[src/rtl/kgp_fetch_pkg.sv]
// Shared types and constants for the KGP instruction fetch front end.
package kgp_fetch_pkg;

  localparam int INSTR_W = 32;
  localparam int PC_W    = 32;

  localparam logic [PC_W-1:0] PC_INCR = 32'd4;

  typedef struct packed {
    logic [INSTR_W-1:0] instr;
    logic [PC_W-1:0]    pc;
  } fetch_entry_t;

endpackage

[src/rtl/fetch_fifo_mem.sv]
// Register-array storage for the prefetch queue: one write port, one combinational read port.
module fetch_fifo_mem
  import kgp_fetch_pkg::*;
#(
  parameter int DEPTH = 4,
  parameter int PTR_W = $clog2(DEPTH)
) (
  input  logic               clk,
  input  logic               rst_n,
  input  logic               we_i,
  input  logic [PTR_W-1:0]   waddr_i,
  input  fetch_entry_t       wdata_i,
  input  logic [PTR_W-1:0]   raddr_i,
  output fetch_entry_t       rdata_o
);

  fetch_entry_t mem_q [DEPTH];

  always_ff @(posedge clk or negedge rst_n) begin
    if (!rst_n) begin
      for (int i = 0; i < DEPTH; i++) begin
        mem_q[i] <= '0;
      end
    end else if (we_i) begin
      mem_q[waddr_i] <= wdata_i;
    end
  end

  assign rdata_o = mem_q[raddr_i];

endmodule

[src/rtl/instr_prefetch_queue.sv]
// Sequential instruction prefetcher: issues ROM reads against a credit limit and queues {instr, pc} for decode.
module instr_prefetch_queue
  import kgp_fetch_pkg::*;
#(
  parameter int              DEPTH    = 4,
  parameter logic [PC_W-1:0] RESET_PC = 32'h0000_0000
) (
  input  logic               clk,
  input  logic               rst,
  output logic               rom_req,
  output logic [PC_W-1:0]    rom_addr,
  input  logic [INSTR_W-1:0] rom_data,
  input  logic               redirect,
  input  logic [PC_W-1:0]    redirect_addr,
  output logic               out_valid,
  output logic [INSTR_W-1:0] out_instr,
  output logic [PC_W-1:0]    out_pc,
  input  logic               out_ready
);

  localparam int PTR_W = $clog2(DEPTH);
  localparam int CNT_W = PTR_W + 1;

  logic [PC_W-1:0]  fetch_pc_q, fetch_pc_d;
  logic             rsp_pending_q, rsp_pending_d;
  logic [PC_W-1:0]  rsp_pc_q, rsp_pc_d;
  logic [PTR_W-1:0] rd_ptr_q, rd_ptr_d;
  logic [PTR_W-1:0] wr_ptr_q, wr_ptr_d;
  logic [CNT_W-1:0] count_q, count_d;
  logic [CNT_W-1:0] inflight;
  logic             push, pop;
  fetch_entry_t     wr_entry, head;
  logic             unused_addr_lsb;

  assign unused_addr_lsb = ^redirect_addr[1:0];

  // Queued entries plus the outstanding response must fit, so a response always has a slot.
  assign inflight  = count_q + CNT_W'(rsp_pending_q);
  assign rom_req   = rst & ~redirect & (inflight < CNT_W'(DEPTH));
  assign rom_addr  = fetch_pc_q;

  assign push      = rsp_pending_q & ~redirect;
  assign out_valid = (count_q != '0);
  assign pop       = out_valid & out_ready & ~redirect;

  assign wr_entry.instr = rom_data;
  assign wr_entry.pc    = rsp_pc_q;

  always_comb begin
    fetch_pc_d    = fetch_pc_q;
    rsp_pending_d = rsp_pending_q;
    rsp_pc_d      = rsp_pc_q;
    rd_ptr_d      = rd_ptr_q;
    wr_ptr_d      = wr_ptr_q;
    count_d       = count_q;
    if (redirect) begin
      fetch_pc_d    = {redirect_addr[PC_W-1:2], 2'b00};
      rsp_pending_d = 1'b0;
      rd_ptr_d      = '0;
      wr_ptr_d      = '0;
      count_d       = '0;
    end else begin
      if (rom_req) begin
        rsp_pending_d = 1'b1;
        rsp_pc_d      = fetch_pc_q;
        fetch_pc_d    = fetch_pc_q + PC_INCR;
      end else begin
        rsp_pending_d = 1'b0;
      end
      if (push) wr_ptr_d = wr_ptr_q + PTR_W'(1);
      if (pop)  rd_ptr_d = rd_ptr_q + PTR_W'(1);
      case ({push, pop})
        2'b10:   count_d = count_q + CNT_W'(1);
        2'b01:   count_d = count_q - CNT_W'(1);
        default: count_d = count_q;
      endcase
    end
  end

  always_ff @(posedge clk or negedge rst) begin
    if (!rst) begin
      fetch_pc_q    <= RESET_PC;
      rsp_pending_q <= 1'b0;
      rsp_pc_q      <= '0;
      rd_ptr_q      <= '0;
      wr_ptr_q      <= '0;
      count_q       <= '0;
    end else begin
      fetch_pc_q    <= fetch_pc_d;
      rsp_pending_q <= rsp_pending_d;
      rsp_pc_q      <= rsp_pc_d;
      rd_ptr_q      <= rd_ptr_d;
      wr_ptr_q      <= wr_ptr_d;
      count_q       <= count_d;
    end
  end

  fetch_fifo_mem #(
    .DEPTH (DEPTH)
  ) u_mem (
    .clk     (clk),
    .rst_n   (rst),
    .we_i    (push),
    .waddr_i (wr_ptr_q),
    .wdata_i (wr_entry),
    .raddr_i (rd_ptr_q),
    .rdata_o (head)
  );

  assign out_instr = head.instr;
  assign out_pc    = head.pc;

  a_no_overflow: assert property (@(posedge clk) disable iff (!rst)
    !(push && (count_q == CNT_W'(DEPTH))));

endmodule

[config.mk]
export PLATFORM = asap7
export DESIGN_NAME = instr_prefetch_queue
export DESIGN_NICKNAME = d
export VERILOG_FILES = /design/src/rtl/kgp_fetch_pkg.sv /design/src/rtl/fetch_fifo_mem.sv /design/src/rtl/instr_prefetch_queue.sv
export SDC_FILE = /design/constraint.sdc
export NUM_CORES = 1
export LEC_CHECK = 0
export ABC_AREA = 1
export BUFFER_PORTS_ARGS = -buffer_cell BUFx2_ASAP7_75t_R
export CORE_ASPECT_RATIO = 2
export CORE_MARGIN = 1.5
export CORE_UTILIZATION = 28
export CORNER = TC
export DETAILED_ROUTE_END_ITERATION = 6
export GPL_ROUTABILITY_DRIVEN = 0
export GPL_TIMING_DRIVEN = 0
export PLACE_DENSITY = 0.52
export SLEW_MARGIN = 25
export SYNTH_ARGS = -nofsm -noshare
export SYNTH_HDL_FRONTEND = slang
export SYNTH_HIERARCHICAL = 1
export SYNTH_MINIMUM_KEEP_SIZE = 0
export SYNTH_SLANG_ARGS = --single-unit
[constraint.sdc]
# times in ps, capacitances in fF
create_clock -name clk -period 380 [get_ports clk]
set_clock_uncertainty 5 [all_clocks]
set_input_delay 19 -clock clk [delete_from_list [all_inputs] [get_ports clk]]
set_output_delay 19 -clock clk [all_outputs]
set_load 10 [all_outputs]
==> impl_results.md, run 1 <==
* Crit Path Class: reg -> out
* I/O pin total at 166
* Main synth FF type: DFFASRHQNx1
* Top cells by area, synth: DFFASRHQNx1, OAI21x1, NOR2x1, NAND3x2, INVx1
* Ratio of cells with drive above 1 in the final layout at 0.269
* Synth async-reset ratio at 1.00
* Wire per inst at 2.48 µm
* HP Class: in -> reg
* Clk pin slew, worst setup/hold paths at 22 ps
* Clock buffer count from CTS at 19
* Height of the die at 51.1 µm
* Core Box Area at 1150 µm²
* Crit-path max cell delay at 70 ps
* Syn avg cell area at 0.143 µm²
* Worst EP required at 356 ps
* DRC Markers at 0
* Fmax achieved at 2.76 GHz
* Remaining global-route overflow at 0
* Area of the multi-input gates at 163 µm²
* Vias at 21289
* CTS tree: built
* # rows at 177
* Area leader, netlist: DFFASRHQNx1
* GR Util All Layers at 0.0735
* Antenna Nets Post-Route at 0
* Register Area at 123 µm²
* Worst Path Max Fanout at 10
* Final setup viols at 0
* Bufs on Longest Clock Path at 3
* PortBufs at 160
* Startpoint types: flip-flop
* CTS sink count at 324
* Initial core utilization at 0.282
* Final Non-Filler Cells at 3394
* Root buffer cell: BUFx16f
* First-pass GRT wire length at 12600 µm
* Yosys Warn Count at 33
* Status: completed
* Yosys top cell area share at 0.379
* Pleak at 297 nW
* Filler cells at 5598
* Nets@finish at 3097
* Drt total wl at 8420 µm
* Final Power at 4.90 mW
* Max cap viols at 0
* RSZ-0062 raised after global routing: no
* Pwr Density at 12400 nW/µm²
* Netlist Area Pre-Place at 324 µm²
* Die extent in x at 27.0 µm
* Post-Syn Instances at 2262
* Critical path's slowest cell: DFFASRHQNx1
* Largest net degree at the start of global routing at 70
* Placed Cells at 3110
* TNS Setup at 0 ps
* Vias per std cell at 6.27
* Max_slew headroom at 0.490
* Final Hold Fails at 0
* Synth-to-layout area growth at 21.5%
* DP HPWL at 6270 µm
* CP dominant cell by count: NOR2x1
* WP data arrival at 338 ps
* Final Cycle Share at 0.953
* Worst slew pin tran at 163 ps
* Max-slew violation count at 0
* Flops & latches, synth at 324
* Ant. Diodes at 0
* Max VDD drop at 0.00359 V
* H-tree depth at 1
* Netlist cell types at 35
* Vias in the first global route at 20588
* Crit path cell chain: INVx2, INVx2, BUFx4f, BUFx6f, NOR2x1, NOR2x1, NOR2x1, BUFx2
* CP Capture Type: output port
* Later-pin clock latency in the skew report at 79 ps
* Register area share after synthesis at 0.379
* Tmin final at 362 ps
* Die ar. at 1380 µm²
* Iter 0 DRT Violations at 212
* Detailed Routing Iterations Pass 1 at 4
## state kept, by name (all words and copies together) (netlist names)
signal / count
rsp_pending_q: 1
u_mem/mem_q: 256
wr_ptr_q: 2
rom_addr: 30
rsp_pc_q: 30
rd_ptr_q: 2
count_q: 3
## layout by cell type (no fill, tap or decap), drive strengths merged
master / count
BUF: 603
OAI21: 548
INV: 407
NOR2: 376
DFFASRHQN: 324
TIEHI: 324
NAND2: 173
NAND3: 134
AO21: 38
AND2: 28
AOI22: 19
XOR2: 14
AOI21: 12
OR3: 9
TIELO: 8
NOR3: 7
AND3: 6
OR2: 4
OA21: 3
OAI22: 1
OR4: 1
FA: 1
## synth_stat cells, types with 2 or more instances
library cell and instances:
AND2x2 27, AND3x1 6, AO21x1 38, AOI21x1 12
AOI22x1 19, BUFx12f 28, BUFx2 40, BUFx3 54
BUFx4f 20, BUFx5 2, BUFx6f 14, DFFASRHQNx1 324
INVx1 394, INVx2 5, INVx3 2, NAND2x1 99
NAND2x2 74, NAND3x1 62, NAND3x2 72, NOR2x1 371
NOR2x2 5, NOR3x1 7, OA21x2 3, OAI21x1 548
OR2x2 4, OR3x1 9, TIEHIx1 2, XOR2x2 14
## cell type report
type | count | share of cell area
tie | 332 | 0.0369
tap | 354 | 0.0262
clock inverter | 4 | 0.000815
buffer | 157 | 0.0537
inverter | 403 | 0.0455
timing repair buffer | 417 | 0.0855
multi-input combinational | 1374 | 0.415
clock buffer | 29 | 0.0238
sequential | 324 | 0.312
## per-stage QoR
step	hold WS, ps	cell area (µm²)	utilization	worst slack [ps]
after global placement	37.9	360	0.314	-656
after detailed placement	20.9	362	0.316	14.7
final	2.46	393	0.343	18.0
after floorplan	-7.16	338	-	4.28
after global routing	1.59	393	0.343	1.67
after CTS	0.181	392	0.341	-5.21
## report_power, final
group | switching, mW | leakage [nW] | internal, mW
clock network | 0.379 | 15.2 | 0.548
registers | 0.217 | 50.3 | 1.18
logic | 1.76 | 232 | 0.810
total | 2.36 | 297 | 2.54
## final timing paths
kind                               from               end  slack [ps]  cells after the start
max in group asynchronous           rst  u_mem/mem_q[184]         211                      7
min                         rom_data[2]  u_mem/mem_q[226]           2                      5
max reg2reg                 rom_addr[2]      rom_addr[20]          24                      9
max                         rd_ptr_q[0]        out_pc[19]          18                      8
min reg2reg                rsp_pc_q[24]      rsp_pc_q[24]          55                      1
min in group asynchronous           rst  u_mem/mem_q[167]          10                      4
## layer usage
metal	part of all wire	GRT usage	routed length [µm]	vias up
M1	-	-	-	8167
M2	0.35	0.144	2950	12440
M3	0.59	0.184	4980	602
M4	0.043	0.0106	364	80
M5	0.016	0.0102	131	0
M6	0	0	0	0
M7	0	0	0	-
## what timing repair did
item | CTS | global route
pin swaps | 0 | 1
hold buffers | 243 | 0
endpoints found under the setup margin | 65 | 65
setup buffers | 4 | 3
hold endpoints to repair | 371 | 0
## logic make-up (layout without fill, tap and decap cells)
family	count (synthesis)	count (layout)	share of synthesized area
compound gates	621	621	0.222
xor+xnor	14	14	0.00694
buf+inv	561	1010	0.116
other cells	3	332	0.000405
flops	324	324	0.379
fa+ha+maj	1	1	0.000631
simple gates	738	738	0.275
## critical path, delay by kind of cell, from the launching register on
family / cells / cell delay [ps]
buffers and inverters: 5 / 135
flip-flops: 1 / 70
AND/OR/NAND/NOR: 3 / 45
Power figures use the tool's default switching activity.
==> inputs of run 2 (changes only) <==
--- a/config.mk
+++ b/config.mk
@@ -5,7 +5,6 @@
 export SDC_FILE = /design/constraint.sdc
 export NUM_CORES = 1
 export LEC_CHECK = 0
-export ABC_AREA = 1
 export BUFFER_PORTS_ARGS = -buffer_cell BUFx2_ASAP7_75t_R
 export CORE_ASPECT_RATIO = 2
 export CORE_MARGIN = 1.5
@@ -14,7 +13,7 @@
 export DETAILED_ROUTE_END_ITERATION = 6
 export GPL_ROUTABILITY_DRIVEN = 0
 export GPL_TIMING_DRIVEN = 0
-export PLACE_DENSITY = 0.52
+export PLACE_DENSITY = 0.53
 export SLEW_MARGIN = 25
 export SYNTH_ARGS = -nofsm -noshare
 export SYNTH_HDL_FRONTEND = slang
==> run 2 against run 1 <==
- worst hold slack gained 2.0 ps
- sequential cell count is the same
- maximum frequency shrank 3.0%
- sequential share of layout area grew 6.7 points
- count of clock-buffer cells in the layout shrank 1
- critical path depth is the same
- cell count shrank 14%
- critical endpoint is now out_pc[31]
- largest power group unchanged
==> impl_results.md, run 2 <==
* Status: completed
* Commonest cells post-synth: DFFASRHQNx1, INVx1, OA21x2
* Antenna Nets Post-Route at 0 (unchanged)
* Area leader, netlist: DFFASRHQNx1
* CTS sink count at 324 (unchanged)
* Tmin final at 373 ps (+11.1 ps)
* Crit path from: rd_ptr_q[1]
* Crit Path Class: reg -> out
* Launch point of the worst reg-to-reg path: rom_addr[2]
* Height of the die at 45.5 µm (-11%)
* Capturing point of the worst reg2reg path: rom_addr[30]
* Clk pin slew, worst setup/hold paths at 18 ps (-4 ps)
* Wire per inst at 2.63 µm (+6.2%)
* Pleak at 261 nW (-12%)
* First-pass GRT wire length at 11200 µm (-10%)
* # rows at 157 (-11%)
* Ratio of cells with drive above 1 in the final layout at 0.376 (+0.107)
* Netlist cell types at 38 (+8.6%)
* Later-pin clock latency in the skew report at 93 ps (+14 ps)
* Yosys Warn Count at 33 (unchanged)
* Top cells by area, synth: DFFASRHQNx1, OA21x2, AO21x1, INVx1, NAND2x1
* Startpoint types: flip-flop
* Worst Path Max Fanout at 7 (-3)
* DRC Markers at 0 (unchanged)
* Detailed Routing Iterations Pass 1 at 4 (unchanged)
* Worst EP required at 356 ps (about the same)
* Comb power frac at 0.552 (+0.027)
* Worst slew pin tran at 178 ps (+14.4 ps)
* Pwr Density at 16000 nW/µm² (+29%)
* Yosys top cell area share at 0.485 (+0.105)
* Max cap viols at 0 (unchanged)
* Die extent in x at 24.3 µm (-10%)
* PortBufs at 160 (unchanged)
* Max_slew headroom at 0.445 (-0.0448)
* Ant. Diodes at 0 (unchanged)
* Max-slew violation count at 0 (unchanged)
* Reg2reg setup slack at 8 ps (-15 ps)
* I/O pin total at 166 (unchanged)
* Largest Register: u_mem/mem_q
* CTS tree: built
* Iter 0 DRT Violations at 326 (+54%)
* Clk pwr share at 0.147 (-0.042)
* Max reg flops at 256 (unchanged)
* HP Class: in -> async
* WP data arrival at 349 ps (+11 ps)
* Critical path endpoint: out_pc[31]
* Post-Syn Instances at 1815 (-20%)
* Cell Area, Placed at 291 µm² (-20%)
* Core Box Area at 900 µm² (-22%)
* Vias per std cell at 6.92 (+10%)
* DP HPWL at 5490 µm (-13%)
* Vias in the first global route at 18969 (-7.9%)
* Final Cycle Share at 0.982 (+0.0291)
* Commonest non-fill, non-tap cells in the layout: BUFx2, DFFASRHQNx1, TIEHIx1
* Syn avg cell area at 0.140 µm² (-2.5%)
* Largest net degree at the start of global routing at 62 (-11%)
* Main synth FF type: DFFASRHQNx1
* Final Power at 5.20 mW (+6.2%)
* Vias at 20150 (-5.4%)
* Flops & latches, synth at 324 (unchanged)
* R2R depth at 8 (-1)
* Hold WS at 4.46 ps (+1.99 ps)
* Most common cell after layout, fill and taps aside: BUFx2
* Root buffer cell: BUFx8
* Post-route cell area at 324 µm² (-18%)
* Synth async-reset ratio at 1.00 (unchanged)
* Flop pwr share at 0.301 (+0.016)
* Nets@finish at 2656 (-14%)
* Netlist Area Pre-Place at 253 µm² (-22%)
* Bufs on Longest Clock Path at 3 (unchanged)
* RSZ-0062 raised after global routing: yes
* Synth-to-layout area growth at 27.9%
* Switch Pwr at 2.17 mW (-8.0%)
* Internal Power at 3.03 mW (+19%)
* Initial core utilization at 0.282 (about the same)
* Max VDD drop at 0.00684 V (+91%)
* Final setup viols at 0 (unchanged)
* Final Hold Fails at 0 (unchanged)
* Fmax achieved at 2.68 GHz (-3.0%)
* Die ar. at 1110 µm² (-20%)
* GR Util All Layers at 0.0808 (+0.00724)
* Drt total wl at 7670 µm (-8.8%)
* Most numerous cell in the Yosys netlist: DFFASRHQNx1
* CP Capture Type: output port
* Clock buffer count from CTS at 19 (unchanged)
* Register area share after synthesis at 0.485 (+0.105)
* Remaining global-route overflow at 0 (unchanged)
* Switching Share at 0.417 (-0.0643)
* H-tree depth at 1 (unchanged)
[run 2: cell count changes after synthesis, sizes merged, moves of 78 or more]
cell,delta
INV,-132
NAND3,-133
NOR2,-299
OR4,+78
OAI21,-546
OA21,+218
OR3,+101
AO21,+188
[run 2: cells by family (layout without fill, tap and decap cells)]
logic type      Yosys count  after routing  synth area share
buf+inv                 428            881             0.106
other cells               3            334          0.000518
fa+ha+maj                 1              1          0.000806
flops                   324            324             0.485
compound gates          546            546             0.218
xor+xnor                  9              9           0.00576
simple gates            504            504             0.184
[run 2: repair_timing]
| item | 4_1_cts | 5_1_grt |
|---|---|---|
| pin swaps | 1 | 2 |
| hold endpoints to repair | 268 | 0 |
| endpoints found under the setup margin | 65 | 84 |
| setup buffers | 6 | 4 |
| hold buffers | 242 | 0 |
| cloned | 2 | 4 |
[run 2: cell type report]
type	count	area, µm²
Sequential cell	324	123
Tap cell	314	9.16
Clock buffer	28	6.95
Multi-Input combinational cell	1060	104
Fill cell	4307	575
Clock inverter	5	0.773
Timing Repair Buffer	422	37.4
Inverter	271	12.0
Buffer	155	16.8
Tie cell	334	14.6
[run 2: per-stage QoR]
stage,util,cells,setup slack [ps],setup TNS [ps]
2_1_floorplan,-,2146,9.73,0
3_3_place_gp,0.321,2620,-724,-125028
3_5_place_dp,0.323,2625,-98.0,-4038
4_1_cts,0.355,2906,-4.09,-30.3
5_1_grt,0.360,2913,-9.94,-182
6_report,0.360,2913,6.96,0
[run 2: routing by layer]
layer  wire (µm)  vias up  GRT usage
M1             -     7327          -
M2          2630    11606      0.163
M3          4330     1097      0.193
M4           486      120     0.0124
M5           228        0     0.0176
M6             0        0          0
M7             0        -          0
[run 2: power groups by stage]
stage,Combinational (mW),Sequential [mW],Clock [mW]
floorplan,2.03,1.58,0
global placement,2.54,1.61,0
detailed placement,2.56,1.59,0
CTS,2.71,1.57,0.773
global route,2.99,1.58,0.802
finish,2.87,1.57,0.763
[run 2: worst min path at each step]
| stage | from | to | slack (ps) | cells after the start |
|---|---|---|---|---|
| 6_report | rst | u_mem/mem_q[56] | 4 | 5 |
| 5_1_grt | rom_data[27] | u_mem/mem_q[123] | 1 | 5 |
| 4_1_cts | rom_data[27] | u_mem/mem_q[123] | 0.1 | 5 |
| 3_5_place_dp | rst | u_mem/mem_q[189] | 25 | 1 |
| 3_3_place_gp | redirect_addr[11] | rom_addr[11] | 45 | 2 |
| 2_1_floorplan | rst | count_q[0] | -7 | 0 |
[run 2: critical path, stage by stage, from the launching register on]
cell and delay (ps):
DFFASRHQNx1 63, INVx1 17, BUFx6f 24, BUFx12f 22
BUFx12f 22, NAND2x1 8, OA211x2 35, AO21x2 32
BUFx6f 26
==> inputs of run 3 (changes only) <==
==> constraint.sdc (replaced) <==
# times in ps, capacitances in fF
create_clock -name clk -period 460 [get_ports clk]
set_clock_uncertainty 5 [all_clocks]
set_input_delay 23 -clock clk [delete_from_list [all_inputs] [get_ports clk]]
set_output_delay 23 -clock clk [all_outputs]
set_load 10 [all_outputs]
==> run 3 against run 2 <==
- worst hold slack lost 0.051 ps
- non-clock buffer count shrank 12
- via count shrank 0.64%
- clock power shrank 17%
- sequential cell count is the same
- core utilization shrank 0.84 points
- global-route usage is essentially flat
- register-to-register slack gained 66 ps
- power shrank 22%
- cell count shrank 0.41%
- critical path type unchanged
- combinational power shrank 25%
==> impl_results.md, run 3 (synthesis results as in run 2) <==
* Tmin final at 437 ps
* Core Box Area at 900 µm² (unchanged)
* Largest Register: u_mem/mem_q
* Bufs on Longest Clock Path at 3 (unchanged)
* Max reg flops at 256 (unchanged)
* Antenna Nets Post-Route at 0 (unchanged)
* Hold path start: rom_data[22]
* RSZ-0062 raised after global routing: no
* Pwr Density at 12900 nW/µm² (-20%)
* Worst EP required at 432 ps (+76 ps)
* Max VDD drop at 0.00516 V (-25%)
* Drt total wl at 7580 µm (-1.3%)
* Clk pin slew, worst setup/hold paths at 17 ps (about the same)
* Wire per inst at 2.61 µm (-0.87%)
* GR Util All Layers at 0.0805 (-0.000294)
* Startpoint types: flip-flop
* Die extent in x at 24.3 µm (unchanged)
* Crit Path Class: reg -> out
* PortBufs at 160 (unchanged)
* Filler cells at 4298 (-0.21%)
* Cell count of the worst hold path at 5
* Final WS setup at 22.6 ps (+15.7 ps)
* Final Power at 4.08 mW (-22%)
* Capturing point of the worst reg2reg path: rom_addr[8]
* Ratio of cells with drive above 1 in the final layout at 0.372 (-0.00405)
* Final Cycle Share at 0.951
* Commonest non-fill, non-tap cells in the layout: BUFx2, DFFASRHQNx1, TIEHIx1
* Max cap viols at 0 (unchanged)
* Initial core utilization at 0.282 (unchanged)
* WP data arrival at 409 ps (+60 ps)
* Status: completed
* Worst slew pin tran at 182 ps (+4.47 ps)
* Synth-to-layout area growth at 25.0%
* Most common cell after layout, fill and taps aside: BUFx2
* First-pass GRT wire length at 11200 µm (-0.27%)
* Worst Path Max Fanout at 10 (+3)
* Vias per std cell at 6.90 (-0.22%)
* Nets@finish at 2644 (-0.45%)
* Detailed Routing Iterations Pass 1 at 4 (unchanged)
* # rows at 157 (unchanged)
* Max-slew violation count at 0 (unchanged)
* Remaining global-route overflow at 0 (unchanged)
* CTS sink count at 324 (unchanged)
* Iter 0 DRT Violations at 357 (+9.5%)
* Reg2reg setup slack at 74 ps (+66 ps)
* CTS tree: built
* CP Capture Type: output port
* Clk pwr share at 0.154 (+0.007)
* DRC Markers at 0 (unchanged)
* Vias in the first global route at 18926 (-0.23%)
* Register Area at 123 µm² (unchanged)
* Dpl ws at -26.0 ps (+72.0 ps)
* Switching Share at 0.430 (+0.0128)
* Final setup viols at 0 (unchanged)
* Later-pin clock latency in the skew report at 92 ps (about the same)
* DP HPWL at 5490 µm (unchanged)
* Largest net degree at the start of global routing at 62 (unchanged)
* Height of the die at 45.5 µm (unchanged)
* Fmax achieved at 2.29 GHz
* Final Hold Fails at 0 (unchanged)
* H-tree depth at 1 (unchanged)
* Clock buffer count from CTS at 19 (unchanged)
* Switch Pwr at 1.76 mW (-19%)
* Ant. Diodes at 0 (unchanged)
* Comb power frac at 0.529 (-0.023)
* Area of the multi-input gates at 104 µm² (-0.14%)
* HP Class: in -> reg
* I/O pin total at 166 (unchanged)
* WHS Endpoint: u_mem/mem_q[118]
* Root buffer cell: BUFx8
* Pleak at 244 nW (-6.4%)
* Vias at 20022 (-0.64%)
* Internal Power at 2.33 mW (-23%)
* Launch point of the worst reg-to-reg path: rsp_pending_q
* Max_slew headroom at 0.431 (-0.0140)
* Die ar. at 1110 µm² (unchanged)
* R2R depth at 10 (+2)
* Flop pwr share at 0.317 (+0.016)
[run 3: changes by cell type in the layout (fill, tap and decap cells not counted), sizes merged]
cell	previous run	this run
BUF	605	593
[run 3: metrics by stage]
| stage | hold WS, ps | std cells | area, µm² | util | TNS, ps |
|---|---|---|---|---|---|
| 6_report | 4.40 | 2901 | 317 | 0.352 | 0 |
| 5_1_grt | 0.166 | 2901 | 317 | 0.352 | 0 |
| 2_1_floorplan | -3.16 | 2146 | 268 | - | 0 |
| 3_3_place_gp | 48.7 | 2620 | 289 | 0.321 | -95696 |
| 3_5_place_dp | 29.2 | 2625 | 291 | 0.323 | -82.4 |
| 4_1_cts | 0.260 | 2901 | 317 | 0.352 | 0 |
[run 3: how the worst max path moves through the flow]
stage	startpoint	end	cells after the start
6_report	rd_ptr_q[0]	out_pc[12]	6
5_1_grt	rst	rom_req	11
4_1_cts	rsp_pending_q	rom_req	9
3_5_place_dp	rst	rom_req	11
3_3_place_gp	rst	rom_addr[21]	7
2_1_floorplan	count_q[1]	count_q[2]	9
[run 3: power groups by stage]
stage | combinational (mW) | clock, mW | sequential, mW
floorplan | 1.68 | 0 | 1.30
global placement | 2.10 | 0 | 1.33
detailed placement | 2.11 | 0 | 1.32
CTS | 2.18 | 0.639 | 1.30
global route | 2.25 | 0.663 | 1.31
finish | 2.16 | 0.630 | 1.29
[run 3: area by class of cell]
cell class,count,share of cell area
inverters,271,0.0377
tie cells,334,0.0461
well taps,314,0.0289
plain buffers,156,0.0473
repair buffers,409,0.101
clock buffers,28,0.0220
flip-flops and latches,324,0.388
clock inverters,5,0.00244
multi-input cells,1060,0.327
[run 3: per-layer routing]
| layer | global-route usage | wire length, µm |
|---|---|---|
| M2 | 0.163 | 2580 |
| M3 | 0.194 | 4300 |
| M4 | 0.0121 | 501 |
| M5 | 0.0159 | 202 |
| M6 | 0 | 0 |
| M7 | 0 | 0 |
[run 3: timing repair]
action,in CTS,in global routing
pin swaps,1,1
setup endpoints to repair,20,1
hold buffers,239,1
setup buffers,3,1
hold endpoints to repair,282,1
gates cloned,1,0
[run 3: critical path: stages (launching register included)]
cell and delay (ps):
DFFASRHQNx1 62, INVx1 20, BUFx2 45, INVx2 42, BUFx2 49, AO21x1 38
BUFx2 41
